## config.mk

```make
export PLATFORM = ihp-sg13g2
export DESIGN_NAME = reg_scoreboard
export DESIGN_NICKNAME = d
export VERILOG_FILES = /design/src/rtl/reg_scoreboard.sv
export SDC_FILE = /design/constraint.sdc
export NUM_CORES = 1
export LEC_CHECK = 0
export ABC_AREA = 1
export BUFFER_PORTS_ARGS = -buffer_cell sg13g2_buf_2
export CORE_MARGIN = 17
export CORE_UTILIZATION = 45
export CTS_BUF_LIST = sg13g2_buf_2 sg13g2_buf_4 sg13g2_buf_8
export DETAILED_ROUTE_END_ITERATION = 7
export PLACE_DENSITY = 0.65
export SLEW_MARGIN = 20
export SYNTH_ARGS = -nofsm -noshare
export SYNTH_HDL_FRONTEND = slang
export SYNTH_SLANG_ARGS = --single-unit
export TNS_END_PERCENT = 20
```

## constraint.sdc

```tcl
create_clock -name clk -period 3.7 [get_ports clk]
set_clock_uncertainty 0.05 [all_clocks]
set_input_delay 0.555 -clock clk [delete_from_list [all_inputs] [get_ports clk]]
set_output_delay 0.555 -clock clk [all_outputs]
set_load 0.03 [all_outputs]
```

## src/rtl/reg_scoreboard.sv

```systemverilog
// Issue-side hazard scoreboard in front of the 16x16 register file; owns its write port.
// Latency: write pass-through 0 cycles, state 1 cycle. Backpressure: iss_stall holds decode on RAW/WAW.
module reg_scoreboard #(
   parameter int NREG    = 16,
   parameter int AW      = 4,
   parameter int DW      = 16,
   parameter int TIMEOUT = 63
) (
   input  logic            clk,
   input  logic            rst,
   input  logic            iss_valid,
   input  logic [AW-1:0]   iss_src1,
   input  logic [AW-1:0]   iss_src2,
   input  logic            iss_use1,
   input  logic            iss_use2,
   input  logic            iss_wr,
   input  logic [AW-1:0]   iss_dst,
   output logic            iss_stall,
   input  logic            ret_valid,
   input  logic [AW-1:0]   ret_dst,
   input  logic [DW-1:0]   ret_data,
   output logic            rf_WriteReg,
   output logic [AW-1:0]   rf_DstReg,
   output logic [DW-1:0]   rf_DstData,
   output logic [NREG-1:0] busy_vec,
   output logic [AW:0]     outstanding,
   output logic            idle,
   output logic            err_spurious,
   output logic            err_timeout
);

   localparam int CW = $clog2(TIMEOUT + 1);
   localparam logic [CW-1:0] TMAX = CW'(TIMEOUT);

   logic [NREG-1:0] r_busy;
   logic [AW:0]     r_cnt;
   logic            r_idle;
   logic            r_err_spur;
   logic            r_err_to;
   logic [CW-1:0]   r_age [NREG];

   logic [NREG-1:0] w_clr;
   logic [NREG-1:0] w_free;
   logic [NREG-1:0] w_set;
   logic [NREG-1:0] w_busy_nxt;
   logic [AW:0]     w_cnt_nxt;
   logic            w_acc;
   logic            w_any_to;
   logic [CW-1:0]   w_age_nxt [NREG];

   assign rf_WriteReg = ret_valid;
   assign rf_DstReg   = ret_dst;
   assign rf_DstData  = ret_data;

   // A register retiring this cycle reads as free: the register file bypasses the write.
   always_comb begin
      w_clr = '0;
      if (ret_valid) w_clr[ret_dst] = 1'b1;
   end

   assign w_free    = ~r_busy | w_clr;
   assign iss_stall = iss_valid && ((iss_use1 && !w_free[iss_src1]) ||
                                    (iss_use2 && !w_free[iss_src2]) ||
                                    (iss_wr   && !w_free[iss_dst]));
   assign w_acc     = iss_valid && !iss_stall;

   always_comb begin
      w_set = '0;
      if (w_acc && iss_wr) w_set[iss_dst] = 1'b1;
   end

   assign w_busy_nxt = (r_busy & ~w_clr) | w_set;

   always_comb begin
      w_cnt_nxt = '0;
      for (int i = 0; i < NREG; i++) begin
         w_cnt_nxt = w_cnt_nxt + {{AW{1'b0}}, w_busy_nxt[i]};
      end
   end

   // A fresh issue restarts the age even when it overlaps the old write's retire.
   always_comb begin
      w_any_to = 1'b0;
      for (int i = 0; i < NREG; i++) begin
         w_age_nxt[i] = '0;
         if (r_busy[i] && w_busy_nxt[i] && !w_set[i]) begin
            w_age_nxt[i] = (r_age[i] == TMAX) ? TMAX : r_age[i] + 1'b1;
         end
         if (r_age[i] == TMAX) w_any_to = 1'b1;
      end
   end

   always_ff @(posedge clk) begin
      if (!rst) begin
         r_busy     <= '0;
         r_cnt      <= '0;
         r_idle     <= 1'b1;
         r_err_spur <= 1'b0;
         r_err_to   <= 1'b0;
         for (int i = 0; i < NREG; i++) r_age[i] <= '0;
      end else begin
         r_busy <= w_busy_nxt;
         r_cnt  <= w_cnt_nxt;
         r_idle <= (w_cnt_nxt == '0);
         if (ret_valid && !r_busy[ret_dst]) r_err_spur <= 1'b1;
         if (w_any_to) r_err_to <= 1'b1;
         for (int i = 0; i < NREG; i++) r_age[i] <= w_age_nxt[i];
      end
   end

   assign busy_vec     = r_busy;
   assign outstanding  = r_cnt;
   assign idle         = r_idle;
   assign err_spurious = r_err_spur;
   assign err_timeout  = r_err_to;

endmodule

```

==> flow_metrics.env, run 1 <==
export IMPL_status="finished with violations"
export IMPL_violations="max-fanout violations"
export IMPL_syn_avg_cell_area_um2=13.9
export IMPL_combPwrFrac_pct=3.6
export IMPL_die_area_um2=40000
export IMPL_worst_setup_path_start_kind="input pin"
export IMPL_path_depth=32
export IMPL_required_ns=3.83
export IMPL_max_cap_violations=0
export IMPL_clock_latency_ns=0.30
export IMPL_route_metal3_wl_mm=9.29
export IMPL_fanout_violations=1
export IMPL_grt_pass1_wl_mm=35.6
export IMPL_layout_drive_gt1_share_pct=13.6
export IMPL_synth_most_common_cell="inv_1"
export IMPL_synth_top_area_share_pct=47.5
export IMPL_crit_start="ret_dst[0]"
export IMPL_synth_top_cells_by_count="inv_1 (138), nand2_1 (133), dfrbpq_1 (120), a21oi_1 (117), nor2_1 (101)"
export IMPL_path_clk_slew_ns=0.02
export IMPL_first_global_vias=5859
export IMPL_switchingPower_mw=0.526
export IMPL_vias=5855
export IMPL_drt_iter0_markers=286
export IMPL_fin_setup_tns_ns=0
export IMPL_rsz0062_at_grt="no"
export IMPL_place_ws_ns=0.0646
export IMPL_wirelength_metal2_mm=12.0
export IMPL_whs_path_depth=2
export IMPL_avgViaCountPerCell=5.36
export IMPL_rows=43
export IMPL_ys_types=30
export IMPL_ys_seq_area_share_pct=47.5
export IMPL_p_int_mw=2.77
export IMPL_final_area_um2=14700
export IMPL_cp_top_family="simple AND/OR/NAND/NOR gates"
export IMPL_worstHoldStart="r_age[1][11]$_SDFF_PN0_"
export IMPL_drt_first_pass_iters=4
export IMPL_yosys_top_cells_area="dfrbpq_1 (47%), a21oi_1 (8.6%), nand2_1 (7.8%), xnor2_1 (6.4%), inv_1 (6.1%)"
export IMPL_dieWidth_um=200
export IMPL_cts_tree="built"
export IMPL_finalPower_mw=3.30
export IMPL_instances_no_fill=1093
export IMPL_detail_route_antenna_nets=0
export IMPL_worstMarginPinSlew_ns=0.258
export IMPL_n_tap_cell=0
export IMPL_core_um2=26900
export IMPL_synth_seq_cells=120
export IMPL_pwr_share_clk_pct=42.8
export IMPL_whs_ns=0.232
export IMPL_crit_path_top_delay_cell="buf_1"
export IMPL_final_core_util_pct=54.7
export IMPL_crit_buf_inv=4
export IMPL_totalWireLength_mm=22.1
export IMPL_cpPeakStageDelay_ns=0.21
export IMPL_min_period_ns=3.36
export IMPL_p_leak_nw=819
export IMPL_grt_ovfl_total=0
export IMPL_grt_usage_pct=7.66
export IMPL_synth_cells=893
export IMPL_hpwl_mm=17.2
export IMPL_clock_sinks=120
export IMPL_diodes=0
export IMPL_synth_area_um2=12400
export IMPL_syn_to_final_growth_pct=18.8
export IMPL_drc_errors=0
export IMPL_dp_cells=1035
export IMPL_io_pins=85
export IMPL_hold_viol=0
export IMPL_fp_dieH_um=200
export IMPL_portBuffers=52
export IMPL_grt_max_degree=17
export IMPL_post_dp_cell_area_um2=13500
export IMPL_nNetsFinal=1126
export IMPL_place_congestion=0.485
export IMPL_drv_slew=0
export IMPL_yosysTopAreaCell="dfrbpq_1"
export IMPL_arrival_ns=3.49
export IMPL_cts_buffers=49
export IMPL_dr_wl_metal4_um=766
export IMPL_p_per_area_nw_per_um2=224
export IMPL_criticalPathCategory="in -> reg"
export IMPL_end_kind="flip-flop"
export IMPL_fin_ws_ns=0.342
export IMPL_hold_path_class="reg -> reg"
export IMPL_synth_warnings=1
export IMPL_slew_headroom_pct=89.7
export IMPL_ir_worst_vdd_v=0.00257
export IMPL_avgRoutedWirePerCell_um=20.2
export IMPL_synth_flop_cell="dfrbpq_1"
export IMPL_r2r_start="busy_vec[10]$_SDFF_PN0_"
export IMPL_antenna_found_initial=0
export IMPL_setup_viol=0
export IMPL_r2r_cells=27
export IMPL_clock_root_buffer="buf_8"
export IMPL_start_util_pct=46.0
export IMPL_fillers=1581
export IMPL_finalCritPeriodShare_pct=90.8
export IMPL_htree_levels=5
export IMPL_max_freq_ghz=0.298
export IMPL_power_frac_seq_pct=53.6
export IMPL_sw_frac_of_total_pct=15.9
export IMPL_cts_buffer_depth=3
export IMPL_critPathMaxFanout=8
cell families (layout without fill, tap and decap cells):
family,after synthesis,after routing,synth area share (%)
flops,120,120,47.5
other cells,1,120,0.0586
simple gates,389,389,25.8
compound gates,143,143,11.1
buf+inv,184,265,9.01
xor+xnor,56,56,6.56
routing by layer:
metal	part of all wire, %	global-route usage [%]	up-vias
Metal1	-	-	3193
Metal5	0	0	-
Metal4	3.5	0.0556	0
Metal3	42	11.9	139
Metal2	54	19.5	2523
final cells by class:
type	count	area, um^2	area share [%]
sequential	120	5880	39.9
multi-input combinational	588	5400	36.7
clock buffer	49	1160	7.85
tie	120	871	5.92
inverter	145	806	5.47
timing repair buffer	63	568	3.86
clock inverter	8	43.5	0.296
sequential cells by signal (all words and copies together) (netlist names):
signal and cells:
err_timeout 1, outstanding 5, busy_vec 16, idle 1
err_spurious 1, r_age 96
layout by cell type (no fill, tap or decap), types with 11 or more instances in the layout:
| master | n |
|---|---|
| a22oi_1 | 13 |
| and2_1 | 15 |
| buf_8 | 50 |
| a21oi_2 | 11 |
| inv_1 | 146 |
| nand2_1 | 133 |
| nand3_1 | 81 |
| nor2_1 | 101 |
| tiehi | 120 |
| nor3_1 | 15 |
| dfrbpq_1 | 120 |
| buf_2 | 52 |
| xnor2_1 | 55 |
| a21oi_1 | 115 |
| nand2_2 | 18 |
worst min-delay path, delay by kind of cell, from the launching register on:
family	cells	cell delay, ns
compound gates	1	0.04
flops	1	0.17
simple gates	1	0.03
power groups by stage:
stage / registers (mW) / clock network (mW) / logic [mW]
floorplan: 1.78 / 0 / 0.0887
global placement: 1.78 / 0 / 0.116
detailed placement: 1.78 / 0 / 0.116
CTS: 1.77 / 1.44 / 0.117
global route: 1.77 / 1.51 / 0.134
finish: 1.77 / 1.41 / 0.120
worst paths after layout:
kind	end	slack [ns]
worst max-delay path	idle$_SDFF_PN1_	0.34
worst min-delay path	r_age[1][11]$_SDFF_PN0_	0.23
worst max register to register	idle$_SDFF_PN1_	0.70
worst min register to register	r_age[1][11]$_SDFF_PN0_	0.23
what timing repair did:
action                                  CTS  global route
hold buffers                              0             0
endpoints found under the setup margin    0             2
gates resized for setup                   0             2
setup buffers                             0             1
Note: power is estimated with default switching activity, not from simulation.
==> inputs of run 2 (changes only) <==
--- a/config.mk
+++ b/config.mk
@@ -11,6 +11,7 @@
 export CORE_UTILIZATION = 45
 export CTS_BUF_LIST = sg13g2_buf_2 sg13g2_buf_4 sg13g2_buf_8
 export DETAILED_ROUTE_END_ITERATION = 7
+export MAX_ROUTING_LAYER = Metal4
 export PLACE_DENSITY = 0.65
 export SLEW_MARGIN = 20
 export SYNTH_ARGS = -nofsm -noshare
==> run 2 against run 1 <==
  * The flow still finishes with violations (max-fanout violations)
  * Sequential share of layout area stayed put
  * Routed wire length is essentially flat
  * Via count is 0.10% lower
  * First-iteration DRC count rose by 1.4%
  * Global-route usage grew 3.0 points
  * Sequential cell count did not move
  * Die area unchanged
  * Register-to-register slack about the same
  * Sequential power about the same
  * Power about the same
  * Critical path depth unchanged
  * Hold slack is essentially flat
==> flow_metrics.env, run 2 (synthesized netlist as in run 1, its figures left out) <==
export IMPL_status="finished with violations"
export IMPL_violations="max-fanout violations"
export IMPL_portBuffers=52
export IMPL_drc_errors=0
export IMPL_drt_first_pass_iters=4
export IMPL_largest_reg_flops=96
export IMPL_fanout_violations=1
export IMPL_multiInputGateArea_um2=5400
export IMPL_dp_cells=1035
export IMPL_sw_frac_of_total_pct=15.9
export IMPL_fin_setup_tns_ns=0
export IMPL_reg2reg_to="idle$_SDFF_PN1_"
export IMPL_pwr_share_clk_pct=42.8
export IMPL_avgViaCountPerCell=5.35
export IMPL_r2r_setup_slack_ns=0.69
export IMPL_whs_path_depth=2
export IMPL_grt_pass1_wl_mm=35.6
export IMPL_io_pins=85
export IMPL_setup_viol=0
export IMPL_syn_to_final_growth_pct=18.8
export IMPL_hold_viol=0
export IMPL_nNetsFinal=1126
export IMPL_ir_worst_vdd_v=0.00257
export IMPL_grt_usage_pct=10.6
export IMPL_mostFrequentLayoutCell="inv_1"
export IMPL_clock_sinks=120
export IMPL_dieWidth_um=200
export IMPL_rsz0062_at_grt="no"
export IMPL_hold_path_class="reg -> reg"
export IMPL_fp_dieH_um=200
export IMPL_rows=43
export IMPL_path_clk_slew_ns=0.02
export IMPL_min_period_ns=3.36
export IMPL_cts_tree="built"
export IMPL_avgRoutedWirePerCell_um=20.2
export IMPL_vias=5849
export IMPL_p_leak_nw=819
export IMPL_power_frac_seq_pct=53.6
export IMPL_regMostFlops="r_age"
export IMPL_first_global_vias=5895
export IMPL_drt_iter0_markers=290
export IMPL_n_tap_cell=0
export IMPL_worstMarginPinSlew_ns=0.254
export IMPL_max_freq_ghz=0.297
export IMPL_detail_route_antenna_nets=0
export IMPL_finalPower_mw=3.30
export IMPL_core_um2=26900
export IMPL_slew_headroom_pct=89.9
export IMPL_hpwl_mm=17.2
export IMPL_required_ns=3.84
export IMPL_r2r_cells=27
export IMPL_layout_drive_gt1_share_pct=13.6
export IMPL_totalWireLength_mm=22.1
export IMPL_r2r_start="busy_vec[10]$_SDFF_PN0_"
export IMPL_cpPeakStageDelay_ns=0.21
export IMPL_clock_latency_ns=0.30
export IMPL_p_per_area_nw_per_um2=224
export IMPL_die_area_um2=40000
export IMPL_final_cell_mix="inv_1 (146), nand2_1 (133), dfrbpq_1 (120), tiehi (120), a21oi_1 (115)"
export IMPL_regArea_um2=5880
export IMPL_final_core_util_pct=54.7
export IMPL_worstHoldStart="r_age[1][11]$_SDFF_PN0_"
export IMPL_start_util_pct=46.0
export IMPL_grt_ovfl_total=0
export IMPL_clock_root_buffer="buf_8"
export IMPL_hold_end="r_age[1][11]$_SDFF_PN0_"
export IMPL_drv_slew=0
export IMPL_critPathMaxFanout=8
export IMPL_whs_ns=0.233
export IMPL_ctsHoldBuffers=0
export IMPL_arrival_ns=3.50
export IMPL_worst_setup_path_start_kind="input pin"
export IMPL_cts_buffers=49
export IMPL_instances_no_fill=1093
export IMPL_p_int_mw=2.77
export IMPL_place_congestion=0.599
export IMPL_grt_max_degree=17
export IMPL_finalCritPeriodShare_pct=90.9
export IMPL_end_kind="flip-flop"
export IMPL_max_cap_violations=0
export IMPL_diodes=0
export IMPL_antenna_found_initial=0
export IMPL_fillers=1581
export IMPL_htree_levels=5
export IMPL_crit_start="ret_dst[0]"
export IMPL_switchingPower_mw=0.526
export IMPL_criticalPathCategory="in -> reg"
export IMPL_combPwrFrac_pct=3.6
export IMPL_crit_path_top_delay_cell="buf_1"
export IMPL_cts_buffer_depth=3
[run 2: cell counts in the layout (fill, tap and decap cells not counted)]
Identical to the previous run, type by type.
[run 2: layout make-up]
type / count / area share (%)
clock inverters: 8 / 0.296
clock buffers: 49 / 7.85
multi-input cells: 588 / 36.7
tie cells: 120 / 5.92
inverters: 145 / 5.47
flip-flops and latches: 120 / 39.9
repair buffers: 63 / 3.86
[run 2: worst max-delay path: cells and delay by family]
kind                   cells  cell delay (ns)
AO/OA/AOI/OAI              1             0.18
XOR/XNOR                   2             0.23
buffers and inverters      4             0.41
AND/OR/NAND/NOR           25             2.12
[run 2: routing by layer]
metal	share of wire (%)	track usage [%]	vias to the layer above	wire (um)
Metal1	-	-	3186	-
Metal2	55	19.8	2536	12200
Metal3	42	11.8	127	9230
Metal4	3.2	0.0556	0	696
Metal5	0	-	-	0
[run 2: power by group through the flow]
stage / registers (mW) / logic [mW] / clock network [mW]
finish: 1.77 / 0.120 / 1.41
global route: 1.77 / 0.134 / 1.51
global placement: 1.78 / 0.116 / 0
detailed placement: 1.78 / 0.116 / 0
CTS: 1.77 / 0.117 / 1.44
floorplan: 1.78 / 0.0887 / 0
[run 2: what timing repair did]
| item | in CTS | in global routing |
|---|---|---|
| setup endpoints to repair | 0 | 2 |
| setup buffers | 0 | 1 |
| resized for setup | 0 | 2 |
[run 2: through the flow]
step           worst slack, ns  cell area [um^2]
6_report                 0.338             14700
5_1_grt                0.00673             14700
4_1_cts                  0.372             14700
3_5_place_dp            0.0646             13500
3_3_place_gp             0.113             13500
2_1_floorplan            0.605             13300
[run 2: worst max path at each step]
stage,end,slack (ns)
final,idle$_SDFF_PN1_,0.34
after global routing,idle$_SDFF_PN1_,0.007
after CTS,idle$_SDFF_PN1_,0.37
after detailed placement,idle$_SDFF_PN1_,0.06
after global placement,idle$_SDFF_PN1_,0.11
after floorplan,idle$_SDFF_PN1_,0.60
